## src/rtl/ahbl_spi_xip.sv

```systemverilog
// AHB-Lite read-only execute-in-place bridge to a SPI NOR flash (READ 0x03, mode 0).
// Keeps a one-word buffer; misses stall the bus while the word is fetched serially.
module ahbl_spi_xip #(
   parameter int CLK_DIV = 2,
   parameter int CS_GAP  = 2
) (
   input  logic        clk_i,
   input  logic        rst_i,
   input  logic        ahbl_hsel_i,
   input  logic [31:0] ahbl_haddr_i,
   input  logic [1:0]  ahbl_htrans_i,
   input  logic        ahbl_hwrite_i,
   input  logic [2:0]  ahbl_hsize_i,
   input  logic        ahbl_hready_i,
   output logic        ahbl_hreadyout_o,
   output logic        ahbl_hresp_o,
   output logic [31:0] ahbl_hrdata_o,
   input  logic        flush_i,
   output logic        spi_cs_o,
   output logic        spi_clk_o,
   output logic        spi_mosi_o,
   input  logic        spi_miso_i
);

   typedef enum logic [2:0] {IDLE, GAP, CMD, ADDR, DATA, DONE, ERR1, ERR2} state_t;

   localparam logic [7:0] DIV_MAX = 8'(CLK_DIV - 1);
   localparam logic [7:0] GAP_SAT = 8'(CS_GAP);

   state_t      state_q, state_d;
   logic [7:0]  div_q, div_d;
   logic [7:0]  gap_q, gap_d;
   logic [5:0]  bit_q, bit_d;
   logic        sclk_q, sclk_d;
   logic [31:0] tx_q, tx_d;
   logic [31:0] rx_q, rx_d;
   logic [31:0] hrdata_q, hrdata_d;
   logic [31:0] bufData_q, bufData_d;
   logic [21:0] bufTag_q, bufTag_d;
   logic [21:0] pendTag_q, pendTag_d;
   logic        bufValid_q, bufValid_d;

   logic        accept, busy, hit, gapMet;
   logic [31:0] rxWord;
   logic        unused_ok;

   assign accept = ahbl_hsel_i & ahbl_hready_i & ahbl_htrans_i[1];
   assign busy   = (state_q == CMD) || (state_q == ADDR) || (state_q == DATA);
   assign hit    = bufValid_q & (bufTag_q == ahbl_haddr_i[23:2]) & ~flush_i;
   assign gapMet = (gap_q >= GAP_SAT);
   // Flash bytes arrive first-byte-first; the first byte lands in the low lane.
   assign rxWord = {rx_q[7:0], rx_q[15:8], rx_q[23:16], rx_q[31:24]};

   assign unused_ok = ^{ahbl_haddr_i[31:24], ahbl_haddr_i[1:0], ahbl_hsize_i, ahbl_htrans_i[0]};

   assign ahbl_hreadyout_o = ~(busy || (state_q == GAP) || (state_q == ERR1));
   assign ahbl_hresp_o     = (state_q == ERR1) || (state_q == ERR2);
   assign ahbl_hrdata_o    = hrdata_q;
   assign spi_cs_o         = ~busy;
   assign spi_clk_o        = sclk_q;
   assign spi_mosi_o       = busy & tx_q[31];

   always_ff @(posedge clk_i) begin
      if (rst_i) begin
         state_q    <= IDLE;
         div_q      <= '0;
         gap_q      <= GAP_SAT;
         bit_q      <= '0;
         sclk_q     <= 1'b0;
         tx_q       <= '0;
         rx_q       <= '0;
         hrdata_q   <= '0;
         bufData_q  <= '0;
         bufTag_q   <= '0;
         pendTag_q  <= '0;
         bufValid_q <= 1'b0;
      end else begin
         state_q    <= state_d;
         div_q      <= div_d;
         gap_q      <= gap_d;
         bit_q      <= bit_d;
         sclk_q     <= sclk_d;
         tx_q       <= tx_d;
         rx_q       <= rx_d;
         hrdata_q   <= hrdata_d;
         bufData_q  <= bufData_d;
         bufTag_q   <= bufTag_d;
         pendTag_q  <= pendTag_d;
         bufValid_q <= bufValid_d;
      end
   end

   // gap_q counts completed chip-select-high cycles, saturating at CS_GAP.
   always_comb begin
      state_d    = state_q;
      div_d      = div_q;
      bit_d      = bit_q;
      sclk_d     = sclk_q;
      tx_d       = tx_q;
      rx_d       = rx_q;
      hrdata_d   = hrdata_q;
      bufData_d  = bufData_q;
      bufTag_d   = bufTag_q;
      pendTag_d  = pendTag_q;
      bufValid_d = bufValid_q & ~flush_i;
      gap_d      = busy ? 8'd0 : (gapMet ? GAP_SAT : gap_q + 8'd1);

      case (state_q)
         IDLE, DONE, ERR2: begin
            state_d = IDLE;
            div_d   = '0;
            bit_d   = '0;
            sclk_d  = 1'b0;
            if (accept) begin
               if (ahbl_hwrite_i) begin
                  state_d = ERR1;
               end else if (hit) begin
                  hrdata_d = bufData_q;
               end else begin
                  pendTag_d = ahbl_haddr_i[23:2];
                  tx_d      = {8'h03, ahbl_haddr_i[23:2], 2'b00};
                  state_d   = gapMet ? CMD : GAP;
               end
            end
         end
         ERR1: state_d = ERR2;
         GAP: begin
            if (gapMet) begin
               state_d = CMD;
            end
         end
         CMD, ADDR, DATA: begin
            if (div_q == DIV_MAX) begin
               div_d  = '0;
               sclk_d = ~sclk_q;
               if (!sclk_q) begin
                  rx_d = {rx_q[30:0], spi_miso_i};
               end else begin
                  // Falling edge closes a bit: advance MOSI while SCK is low.
                  bit_d = bit_q + 6'd1;
                  tx_d  = {tx_q[30:0], 1'b0};
                  if (bit_q == 6'd7) begin
                     state_d = ADDR;
                  end else if (bit_q == 6'd31) begin
                     state_d = DATA;
                  end else if (bit_q == 6'd63) begin
                     state_d    = DONE;
                     hrdata_d   = rxWord;
                     bufData_d  = rxWord;
                     bufTag_d   = pendTag_q;
                     bufValid_d = 1'b1;
                  end
               end
            end else begin
               div_d = div_q + 8'd1;
            end
         end
         default: state_d = IDLE;
      endcase
   end

endmodule

```

## config.mk

```make
export PLATFORM = ihp-sg13g2
export DESIGN_NAME = ahbl_spi_xip
export DESIGN_NICKNAME = d
export VERILOG_FILES = /design/src/rtl/ahbl_spi_xip.sv
export SDC_FILE = /design/constraint.sdc
export NUM_CORES = 1
export LEC_CHECK = 0
export BUFFER_PORTS_ARGS = -buffer_cell sg13g2_buf_1
export CAP_MARGIN = 20
export CORE_MARGIN = 24
export CORE_UTILIZATION = 60
export CTS_CLUSTER_SIZE = 4
export DETAILED_ROUTE_END_ITERATION = 7
export GPL_ROUTABILITY_DRIVEN = 0
export PLACE_DENSITY = 0.83
export SKIP_CTS_REPAIR_TIMING = 1
export SLEW_MARGIN = 10
export SYNTH_ARGS = -nofsm -noshare
export SYNTH_HDL_FRONTEND = slang
export SYNTH_SLANG_ARGS = --single-unit
```

## constraint.sdc

```tcl
create_clock -name clk_i -period 2.8 [get_ports clk_i]
set_clock_uncertainty 0.05 [all_clocks]
set_input_delay 0.56 -clock clk_i [delete_from_list [all_inputs] [get_ports clk_i]]
set_output_delay 0.56 -clock clk_i [all_outputs]
set_load 0.1 [all_outputs]
```

## ihp-sg13g2_excerpts/config.mk

```make
# Excerpt of ihp-sg13g2/config.mk
# The design's config.mk overrides what is set with ?=.
export DONT_USE_CELLS += \
sg13g2_lgcp_1 \
sg13g2_sighold \
sg13g2_slgcp_1 \
sg13g2_dfrbp_2
export IO_PLACER_V ?= Metal2
export IO_PLACER_H ?= Metal3
export CORE_MARGIN ?= 17.5
export PLACE_DENSITY ?= 0.65
export MIN_ROUTING_LAYER    ?= Metal2
export MAX_ROUTING_LAYER    ?= Metal5
```

## ihp-sg13g2_excerpts/tech.lef

```lef
# Excerpt of ihp-sg13g2/lef/sg13g2_tech.lef
LAYER Metal1
  TYPE ROUTING ;
  DIRECTION HORIZONTAL ;
  PITCH 0.42 ;
  WIDTH 0.16 ;
END Metal1
LAYER Metal2
  TYPE ROUTING ;
  DIRECTION VERTICAL ;
  PITCH 0.48 ;
  WIDTH 0.20 ;
END Metal2
LAYER Metal3
  TYPE ROUTING ;
  DIRECTION HORIZONTAL ;
  PITCH 0.42 ;
  WIDTH 0.20 ;
END Metal3
LAYER Metal4
  TYPE ROUTING ;
  DIRECTION VERTICAL ;
  PITCH 0.48 ;
  WIDTH 0.20 ;
END Metal4
LAYER Metal5
  TYPE ROUTING ;
  DIRECTION HORIZONTAL ;
  PITCH 0.42 ;
  WIDTH 0.20 ;
END Metal5
# Excerpt of ihp-sg13g2/lef/sg13g2_stdcell.lef
SITE CoreSite
  CLASS CORE ;
  SIZE 0.48 BY 3.78 ;
END CoreSite
```

## ihp-sg13g2_excerpts/setRC.tcl

```tcl
# Excerpt of ihp-sg13g2/setRC.tcl
# Resistance in kohm and capacitance in pF, per um of wire. Final timing uses extracted values instead.
set_layer_rc -layer Metal2 -resistance 2.53519E-03 -capacitance 1.69121E-04
set_layer_rc -layer Metal3 -resistance 1.54329E-03 -capacitance 1.82832E-04
set_layer_rc -layer Metal4 -resistance 6.31424E-04 -capacitance 1.66454E-04
set_layer_rc -layer Metal5 -resistance 6.84051E-04 -capacitance 8.57431E-05
set_wire_rc -signal -resistance 2.07259E-03 -capacitance 1.73072E-04
set_wire_rc -clock -resistance 2.48603E-03 -capacitance 1.44812E-04
```

## ihp-sg13g2_excerpts/cells.lib

```liberty
/* Parts of the Liberty data used for synthesis and timing (excerpt, values as in the source).
   Cells: for some kinds of gate, the type with the most total area after synthesis (run 1). It also
   covers part of the worst setup path after synthesis (run 1). Delay tables are given for some arcs
   of that path, cut to the rows and columns near its slews and loads. Of an arc's conditions, only
   those that set its delay on the path are kept. Everything else is left out. */
/* ihp-sg13g2/lib/sg13g2_stdcell_typ_1p20V_25C.lib */
library (sg13g2_stdcell_typ_1p20V_25C) {
  delay_model : table_lookup;
  capacitive_load_unit (1,pf);
  leakage_power_unit : "1pW";
  time_unit : "1ns";
  voltage_unit : "1V";
  input_threshold_pct_fall : 50;
  input_threshold_pct_rise : 50;
  nom_temperature : 25;
  nom_voltage : 1.2;
  output_threshold_pct_fall : 50;
  output_threshold_pct_rise : 50;
  slew_lower_threshold_pct_fall : 20;
  slew_lower_threshold_pct_rise : 20;
  slew_upper_threshold_pct_fall : 80;
  slew_upper_threshold_pct_rise : 80;
  operating_conditions (sg13g2_stdcell_typ_1p20V_25C) {
    process : 1;
    temperature : 25;
    voltage : 1.2;
  }
  lu_table_template (TIMING_DELAY_7x7ds1) {
    variable_1 : input_net_transition;
    variable_2 : total_output_net_capacitance;
  }
  cell (sg13g2_a21oi_1) {
    area : 9.072;
    cell_leakage_power : 114.477;
    pin (Y) {
      direction : "output";
      function : "!((A1*A2)+B1)";
    }
    pin (A1) {
      direction : "input";
      capacitance : 0.00301392;
      rise_capacitance : 0.00298592;
      fall_capacitance : 0.00304192;
    }
    pin (A2) {
      direction : "input";
      capacitance : 0.00304949;
      rise_capacitance : 0.00309582;
      fall_capacitance : 0.00300316;
    }
    pin (B1) {
      direction : "input";
      capacitance : 0.00287829;
      rise_capacitance : 0.0029488;
      fall_capacitance : 0.00280779;
    }
  }
  cell (sg13g2_and2_1) {
    area : 9.072;
    pin (X) {
      direction : "output";
      function : "(A*B)";
      timing () {
        related_pin : "B";
        timing_sense : positive_unate;
        timing_type : combinational;
        cell_rise (TIMING_DELAY_7x7ds1) {
          index_1 ("0.0186, 0.0966");
          index_2 ("0.0648, 0.108");
          values ( \
            "0.254913, 0.374553", \
            "0.286705, 0.406499" \
          );
        }
      }
    }
    pin (A) {
      direction : "input";
      capacitance : 0.00254256;
      rise_capacitance : 0.00254437;
      fall_capacitance : 0.00254074;
    }
    pin (B) {
      direction : "input";
      capacitance : 0.00253612;
      rise_capacitance : 0.0025895;
      fall_capacitance : 0.00248274;
    }
  }
  cell (sg13g2_buf_2) {
    area : 9.072;
    pin (X) {
      direction : "output";
      function : "A";
      timing () {
        related_pin : "A";
        timing_sense : positive_unate;
        timing_type : combinational;
        cell_rise (TIMING_DELAY_7x7ds1) {
          index_1 ("0.0186, 0.0966, 0.174");
          index_2 ("0.001, 0.0468");
          values ( \
            "0.0560683, 0.126202", \
            "0.0935084, 0.164723", \
            "0.117733, 0.190429" \
          );
        }
      }
    }
    pin (A) {
      direction : "input";
      capacitance : 0.00261926;
      rise_capacitance : 0.002663;
      fall_capacitance : 0.00257552;
    }
  }
  cell (sg13g2_buf_4) {
    area : 14.5152;
    pin (X) {
      direction : "output";
      function : "A";
      timing () {
        related_pin : "A";
        timing_sense : positive_unate;
        timing_type : combinational;
        cell_rise (TIMING_DELAY_7x7ds1) {
          index_1 ("0.0186, 0.0966");
          index_2 ("0.001, 0.0936, 0.156");
          values ( \
            "0.0708627, 0.146472, 0.190494", \
            "0.112562, 0.189354, 0.233147" \
          );
        }
      }
    }
    pin (A) {
      direction : "input";
      capacitance : 0.00370215;
      rise_capacitance : 0.0038592;
      fall_capacitance : 0.00354511;
    }
  }
  cell (sg13g2_buf_8) {
    area : 23.5872;
    pin (X) {
      direction : "output";
      function : "A";
      timing () {
        related_pin : "A";
        timing_sense : positive_unate;
        timing_type : combinational;
        cell_fall (TIMING_DELAY_7x7ds1) {
          index_1 ("0.0186, 0.0966");
          index_2 ("0.001, 0.1872, 0.312");
          values ( \
            "0.0630408, 0.128584, 0.164302", \
            "0.100198, 0.166951, 0.202729" \
          );
        }
      }
    }
    pin (A) {
      direction : "input";
      capacitance : 0.00856578;
      rise_capacitance : 0.00870885;
      fall_capacitance : 0.00842272;
    }
  }
  cell (sg13g2_dfrbpq_1) {
    area : 48.9888;
    cell_leakage_power : 510.516;
    pin (Q) {
      direction : "output";
      function : "IQ";
      timing () {
        related_pin : "CLK";
        timing_sense : non_unate;
        timing_type : rising_edge;
        cell_fall (TIMING_DELAY_7x7ds1) {
          index_1 ("0.0186, 0.0966");
          index_2 ("0.001, 0.0234, 0.039");
          values ( \
            "0.154285, 0.209118, 0.243731", \
            "0.191894, 0.246853, 0.281603" \
          );
        }
      }
    }
    pin (CLK) {
      direction : "input";
      capacitance : 0.00276968;
      rise_capacitance : 0.00296935;
      fall_capacitance : 0.00253673;
    }
    pin (D) {
      direction : "input";
      capacitance : 0.00141962;
      rise_capacitance : 0.00140953;
      fall_capacitance : 0.00142972;
    }
    pin (RESET_B) {
      direction : "input";
      capacitance : 0.00508666;
      rise_capacitance : 0.00509659;
      fall_capacitance : 0.00507838;
    }
    ff (IQ,IQN) {
      clear : "RESET_B'";
      clocked_on : "CLK";
      next_state : "D";
    }
  }
  cell (sg13g2_nand2_1) {
    area : 7.2576;
    cell_leakage_power : 81.2456;
    pin (Y) {
      direction : "output";
      function : "!(A*B)";
    }
    pin (A) {
      direction : "input";
      capacitance : 0.00288593;
      rise_capacitance : 0.00292764;
      fall_capacitance : 0.00284422;
    }
    pin (B) {
      direction : "input";
      capacitance : 0.00297812;
      rise_capacitance : 0.00309603;
      fall_capacitance : 0.0028602;
    }
  }
  cell (sg13g2_nand2b_2) {
    area : 14.5152;
    pin (Y) {
      direction : "output";
      function : "!(!A_N*B)";
      timing () {
        related_pin : "A_N";
        timing_sense : positive_unate;
        timing_type : combinational;
        cell_fall (TIMING_DELAY_7x7ds1) {
          index_1 ("0.0186, 0.0966");
          index_2 ("0.001, 0.0468");
          values ( \
            "0.0842136, 0.188233", \
            "0.122387, 0.226631" \
          );
        }
      }
    }
    pin (A_N) {
      direction : "input";
      capacitance : 0.00219968;
      rise_capacitance : 0.00223209;
      fall_capacitance : 0.00216728;
    }
    pin (B) {
      direction : "input";
      capacitance : 0.00561566;
      rise_capacitance : 0.00570838;
      fall_capacitance : 0.00552294;
    }
  }
  cell (sg13g2_o21ai_1) {
    area : 9.072;
    pin (Y) {
      direction : "output";
      function : "!((A1+A2)*B1)";
      timing () {
        related_pin : "B1";
        timing_sense : negative_unate;
        timing_type : combinational;
        when : "(!A1 * A2)";
        cell_rise (TIMING_DELAY_7x7ds1) {
          index_1 ("0.0186, 0.0966");
          index_2 ("0.001, 0.0234");
          values ( \
            "0.0262113, 0.103863", \
            "0.049992, 0.147256" \
          );
        }
      }
    }
    pin (A1) {
      direction : "input";
      capacitance : 0.00337155;
      rise_capacitance : 0.00346418;
      fall_capacitance : 0.00327892;
    }
    pin (A2) {
      direction : "input";
      capacitance : 0.0033406;
      rise_capacitance : 0.00352754;
      fall_capacitance : 0.00315366;
    }
    pin (B1) {
      direction : "input";
      capacitance : 0.00320963;
      rise_capacitance : 0.00329962;
      fall_capacitance : 0.00311964;
    }
  }
}
```

-- Use of the excerpt's cells after synthesis (run 1)
- instances and area (cell ; count ; area (um^2)):
    dfrbpq_1 ; 197 ; 9650.8
    a21oi_1 ; 195 ; 1769.0
    nand2_1 ; 202 ; 1466.0
    buf_2 ; 37 ; 335.7
    buf_8 ; 7 ; 165.1
    buf_4 ; 10 ; 145.2
    o21ai_1 ; 13 ; 117.9
    and2_1 ; 7 ; 63.5
    nand2b_2 ; 1 ; 14.5
    other types (30) ; 435 ; 4476.0
    all cells ; 1104 ; 18203.7

-- Worst setup path after synthesis (run 1), arc by arc
No wires, ideal clock.
- path type: flip-flop to output port
- launch clock arrival: 0.0000 ns
- arcs (cell ; arc ; edge in and out ; input slew (ns) ; fanout ; load (pF) ; cell delay (ns) ; output arrival (ns)):
    dfrbpq_1 ; CLK -> Q ; rise -> fall ; 0.0000 ; 2 ; 0.0113 ; 0.1706 ; 0.1706
    buf_8 ; A -> X ; fall -> fall ; 0.0441 ; 10 ; 0.0335 ; 0.0867 ; 0.2573
    nand2b_2 ; A_N -> Y ; fall -> fall ; 0.0288 ; 4 ; 0.0120 ; 0.1143 ; 0.3716
    o21ai_1 ; B1 -> Y ; fall -> rise ; 0.0533 ; 1 ; 0.0027 ; 0.0432 ; 0.4148
    buf_2 ; A -> X ; rise -> rise ; 0.0704 ; 5 ; 0.0156 ; 0.1034 ; 0.5182
    buf_4 ; A -> X ; rise -> rise ; 0.0450 ; 10 ; 0.0275 ; 0.1067 ; 0.6250
    buf_2 ; A -> X ; rise -> rise ; 0.0452 ; 10 ; 0.0418 ; 0.1316 ; 0.7565
    buf_2 ; A -> X ; rise -> rise ; 0.0946 ; 10 ; 0.0307 ; 0.1386 ; 0.8952
    and2_1 ; B -> X ; rise -> rise ; 0.0742 ; 1 ; 0.1000 ; 0.3752 ; 1.2703
- data arrival time: 1.2703 ns
- required time: 2.1900 ns
- setup slack: 0.9197 ns

==> results of run 1 <==
## power breakdown
group	internal (mW)	total, mW	switching (mW)
sequential	3.91	3.95	0.0404
combinational	0.437	1.39	0.951
clock	1.70	2.55	0.852
## layer usage
metal	vias up	track usage, %
Metal5	-	0
Metal4	0	0
Metal3	171	13.2
Metal2	3651	24.0
Metal1	4359	-
## cell families after synthesis
family,after synthesis,synth area share (%)
multiplexers,42,4.19
AO/OA/AOI/OAI,216,10.9
buffers and inverters,100,5.74
AND/OR/NAND/NOR,517,23.7
XOR/XNOR,30,2.39
flip-flops,197,53.0
other,2,0.0797
## cells in the final DEF, fill, tap and decap left out, types with 7 or more instances in the layout
cell / n
tiehi: 197
and2_1: 7
xor2_1: 21
nor3_1: 40
xnor2_1: 9
nor2b_1: 23
buf_1: 181
mux2_1: 42
a21oi_1: 195
buf_8: 33
nand2_1: 202
nand2b_1: 37
nor4_1: 36
dfrbpq_1: 197
buf_16: 16
nor2_1: 123
inv_1: 11
o21ai_1: 13
nand3_1: 19
## per-stage QoR
stage / power [mW] / instance area [sq um] / cells
floorplan: 5.06 / 19700 / 1305
global placement: 5.30 / 20000 / 1400
detailed placement: 5.34 / 20000 / 1400
CTS: 7.90 / 21600 / 1454
global route: 8.18 / 21600 / 1454
finish: 7.89 / 21600 / 1454
## area by class of cell
type                            count  area [sq um]
Clock inverter                      5          27.2
Sequential cell                   197          9650
Tie cell                          203          1470
Inverter                            7          39.9
Multi-Input combinational cell    805          7490
Clock buffer                       49          1500
Fill cell                        1299          7990
Timing Repair Buffer              188          1380
## state kept, by name, summed over array words and instances (netlist names)
signal	count
ahbl_hrdata_o	32
bufData_q	32
rx_q	32
tx_q	30
bufTag_q	22
pendTag_q	22
div_q	8
gap_q	8
bit_q	6
state_q	3
bufValid_q	1
spi_clk_o	1
## final timing paths
path	start	endpoint	slack, ps
hold reg to reg	gap_q[0]	gap_q[0]	210
setup reg to reg	state_q[0]	ahbl_hrdata_o[26]	490
hold / removal	gap_q[0]	gap_q[0]	210
setup / recovery	state_q[0]	spi_mosi_o	210
==> results.json, run 1 <==
{
  "status": "finished, violations left",
  "violations": "fanout limit",
  "die_y_um": 222,
  "cp_cell_sequence": "nand2b_1, o21ai_1, buf_1, buf_1, and2_1, buf_1",
  "leakagePower_nw": 618,
  "yosysMostFrequentCell": "nand2_1",
  "ios": 81,
  "p_per_area_nw_per_um2": 366,
  "wl_um": 32900,
  "arrival_ps": 1980,
  "path_clk_slew_ps": 30,
  "start_kind": "flip-flop",
  "cp_common_cell": "buf_1",
  "area_delta_synth_final_pct": 18.5,
  "worst-path-buf-inv": 3,
  "peakVddDrop_mv": 5.08,
  "ys_seq_area_share_pct": 53.0,
  "top_layer_used": "Metal4",
  "nWellTaps": 0,
  "setup_viol": 0,
  "route.detailed.drc": 0,
  "hold_violations": 0,
  "holdWs_ps": 212,
  "critical_path.top_delay_family": "buffers and inverters",
  "rsz0062_at_grt": "no",
  "cts_buffers": 49,
  "postSynthCellCount": 1104,
  "clkSinkCount": 197,
  "hpwl_um": 24100,
  "clkLatencyLatePin_ps": 370,
  "wl_metal4_um": 815,
  "cts_tree": "done",
  "antenna_found_initial": 0,
  "start_util_pct": 61.6,
  "synth.avg_cell_area_sq_um": 16.5,
  "grt_start_max_net_pins": 17,
  "crit_path_max_fanout": 8,
  "synth_ff_type": "dfrbpq_1",
  "die_w_um": 222,
  "core_area_sq_um": 29600,
  "fin_crit_ps": 2590,
  "yosysWarnings": 1,
  "fin_ws_ps": 214,
  "clockBufferDepth": 3,
  "reg2regPathDepth": 12,
  "crit_type": "flip-flop to output pin",
  "grt_pass1_vias": 8286,
  "dr.first_iter.drc_count": 360,
  "drtPass1Iterations": 5,
  "grt_overflow": 0,
  "synthesis.area_sq_um": 18200,
  "preCtsSetupSlack_ps": 475,
  "drive_gt1_share_pct": 5.16,
  "portBuffers": 66,
  "grt_pass1_wl_um": 52900,
  "cp_slowest_cell": "buf_1",
  "maxCapViolCount": 0,
  "grtUsageTotal_pct": 9.00,
  "path_depth": 6,
  "slowest_delay_ps": 350,
  "drt-metal2-wl_um": 18600,
  "hold_path_class": "flip-flop to flip-flop",
  "fin_crit_sh_pct": 92.3,
  "routed-wl-metal3_um": 13600,
  "fp-row-count": 45,
  "critPathRequiredTime_ps": 2190,
  "final_core_util_pct": 73.0,
  "synthTopCellsByArea": "dfrbpq_1 (53%), a21oi_1 (9.7%), nand2_1 (8.1%)",
  "wl_per_cell_um": 22.7,
  "tightest_slew_ps": 462,
  "num_antenna_cells": 0,
  "nNetsFinal": 1495,
  "ys_types": 39,
  "postRouteAntennaNets": 0,
  "num_vias": 8181,
  "synth_seq_cells": 197,
  "synth_top_area_share_pct": 53.0,
  "avgViaCountPerCell": 5.63,
  "synth_top_area_cell": "dfrbpq_1",
  "cts-htree-levels": 5,
  "final_max_slew_viol_count": 0,
  "slew_headroom_pct": 81.6,
  "fmax_ghz": 0.387,
  "synthTopCellsByCount": "nand2_1 (202), dfrbpq_1 (197), a21oi_1 (195)",
  "root_buffer": "buf_8",
  "end_kind": "output pin",
  "tns_ps": 0,
  "die_area_sq_um": 49400,
  "drv_fanout": 1,
  "min_path_cells": 1
}
Note: power is estimated with default switching activity, not from simulation.
==> inputs of run 2 (changes only) <==
Settings changed: ABC_AREA set to 1.
==> run 2 against run 1 <==
  * The flow still finishes with violations (fanout limit)
  * Global-route usage shrank 0.16 points
  * Core utilization grew 0.83 points
  * First-iteration DRC count rose by 23%
  * Worst setup slack better by 340 ps
  * Non-clock buffer count stayed put
  * Sequential share of layout area shrank 0.38 points
  * Clock power about the same
  * Maximum frequency increased by 15%
  * Critical path depth unchanged
  * Via count rose by 4.2%
  * Count of clock-buffer cells in the layout unchanged
  * Die area shrank 0.63%
  * Largest power group unchanged
  * Highest routed layer unchanged
==> results.json, run 2 <==
{
  "synth_seq_cells": 197,
  "fillCellCount": 1364,
  "holdWs_ps": 240,
  "postSynthCellCount": 1220,
  "hp-start": "pendTag_q[6]",
  "avgViaCountPerCell": 5.39,
  "clkLatencyLatePin_ps": 370,
  "yosysMostFrequentCell": "nor2_1",
  "violations": "fanout limit",
  "drive_gt1_share_pct": 4.93,
  "area_delta_synth_final_pct": 20.5,
  "nNetsFinal": 1624,
  "crit_path_max_fanout": 7,
  "wl_metal4_um": 1060,
  "num_antenna_cells": 0,
  "ys_seq_area_share_pct": 53.4,
  "crit_type": "flip-flop to output pin",
  "rsz0062_at_grt": "no",
  "status": "finished, violations left",
  "grt_overflow": 0,
  "core_area_sq_um": 29500,
  "p_per_area_nw_per_um2": 365,
  "final_common_cell": "nor2_1",
  "hold_violations": 0,
  "r2r_setup_slack_ps": 670,
  "whs_endpoint": "bufTag_q[6]",
  "grt_start_max_net_pins": 17,
  "final_core_util_pct": 73.8,
  "setup_viol": 0,
  "tightest_slew_ps": 517,
  "route.detailed.drc": 0,
  "root_buffer": "buf_8",
  "start_util_pct": 61.3,
  "drtPass1Iterations": 5,
  "clkSinkCount": 197,
  "grtUsageTotal_pct": 8.84,
  "peakVddDrop_mv": 6.35,
  "ys_types": 31,
  "grt_pass1_vias": 8372,
  "wl_per_cell_um": 20.1,
  "cts_tree": "done",
  "antenna_found_initial": 0,
  "clockBufferDepth": 3,
  "synthesis.area_sq_um": 18100,
  "synth_top_area_cell": "dfrbpq_1",
  "start_kind": "flip-flop",
  "seqCellArea_sq_um": 9650,
  "grt_pass1_wl_um": 51500,
  "wl_um": 31800,
  "postRouteAntennaNets": 0,
  "synth_top_area_share_pct": 53.4,
  "fin_crit_ps": 2240,
  "slew_headroom_pct": 79.4,
  "critPathRequiredTime_ps": 2190,
  "r2r-start": "state_q[2]",
  "tns_ps": 0,
  "end_kind": "output pin",
  "synthTopCellsByArea": "dfrbpq_1 (53%), nor2_1 (8.2%), a21oi_1 (7.7%)",
  "total_power_mw": 7.94,
  "portBuffers": 66,
  "min_path_cells": 2,
  "cts_buffers": 49,
  "fmax_ghz": 0.446,
  "maxCapViolCount": 0,
  "final_cell_mix": "nor2_1 (203), dfrbpq_1 (197), tiehi (197), buf_1 (183), a21oi_1 (154)",
  "die_area_sq_um": 49100,
  "cts-htree-levels": 5,
  "dr.first_iter.drc_count": 441,
  "routed-wl-metal3_um": 13000,
  "fp-row-count": 45,
  "fin_crit_sh_pct": 80.1,
  "reg2regPathDepth": 13,
  "r2r_end": "ahbl_hrdata_o[2]",
  "die_y_um": 221,
  "multi_input_area_sq_um": 7050,
  "drt-metal2-wl_um": 17800,
  "leakagePower_nw": 593,
  "hpwl_um": 24200,
  "hold_path_class": "flip-flop to flip-flop",
  "num_vias": 8525,
  "nWellTaps": 0,
  "path_clk_slew_ps": 30,
  "final_max_slew_viol_count": 0,
  "arrival_ps": 1630,
  "preCtsSetupSlack_ps": 592,
  "ios": 81,
  "synth.avg_cell_area_sq_um": 14.8,
  "synthTopCellsByCount": "nor2_1 (203), dfrbpq_1 (197), a21oi_1 (154)",
  "die_w_um": 221,
  "fin_ws_ps": 559,
  "yosysWarnings": 1,
  "synth_ff_type": "dfrbpq_1",
  "drv_fanout": 1
}
-- run 2: cells by family after synthesis --
| logic type | share of synthesized area, % |
|---|---|
| AOI/OAI and AO/OA | 12.7 |
| xor gates and xnor gates | 1.29 |
| and+or+nand+nor | 25.1 |
| buffers and inverters | 7.42 |
| DFF | 53.4 |
| other | 0.0804 |
-- run 2: through the flow --
stage	instances	cell area (sq um)
global route	1583	21800
floorplan	1421	19500
finish	1583	21800
detailed placement	1529	20200
CTS	1583	21800
global placement	1529	20200
-- run 2: worst max-delay path by stage --
| stage | startpoint | cells after the start | endpoint | slack (ps) |
|---|---|---|---|---|
| 3_5_place_dp | ahbl_haddr_i[12] | 14 | pendTag_q[15] | 590 |
| 4_1_cts | state_q[2] | 6 | spi_mosi_o | 500 |
| 3_3_place_gp | flush_i | 16 | ahbl_hrdata_o[27] | 610 |
| 6_report | state_q[2] | 6 | spi_mosi_o | 560 |
| 2_1_floorplan | state_q[1] | 6 | spi_mosi_o | 480 |
| 5_1_grt | state_q[2] | 6 | spi_mosi_o | 360 |
-- run 2: layer usage --
layer   vias up  part of all wire [%]  global-route usage [%]
Metal1     4605                     -                       -
Metal2     3719                    56                    23.7
Metal3      201                    41                    12.8
Metal4        0                   3.3                   0.117
Metal5        -                     0                       0
-- run 2: where the power goes --
part | switching (mW) | internal (mW) | total, mW
sequential | 0.0572 | 4.05 | 4.10
clock | 0.846 | 1.70 | 2.55
combinational | 0.949 | 0.346 | 1.29
total | 1.85 | 6.09 | 7.94
-- run 2: critical path: stages (launching register included) --
cell and delay [ps]:
dfrbpq_1 200, xnor2_1 100, nor2_1 200, buf_1 210
inv_2 130, nor2b_1 70, buf_1 350
-- run 2: cell type report --
class	count	area share [%]
flip-flops and latches	197	44.4
multi-input cells	825	32.4
clock buffers	49	6.91
tie cells	203	6.77
repair buffers	188	6.45
inverters	116	2.97
clock inverters	5	0.125
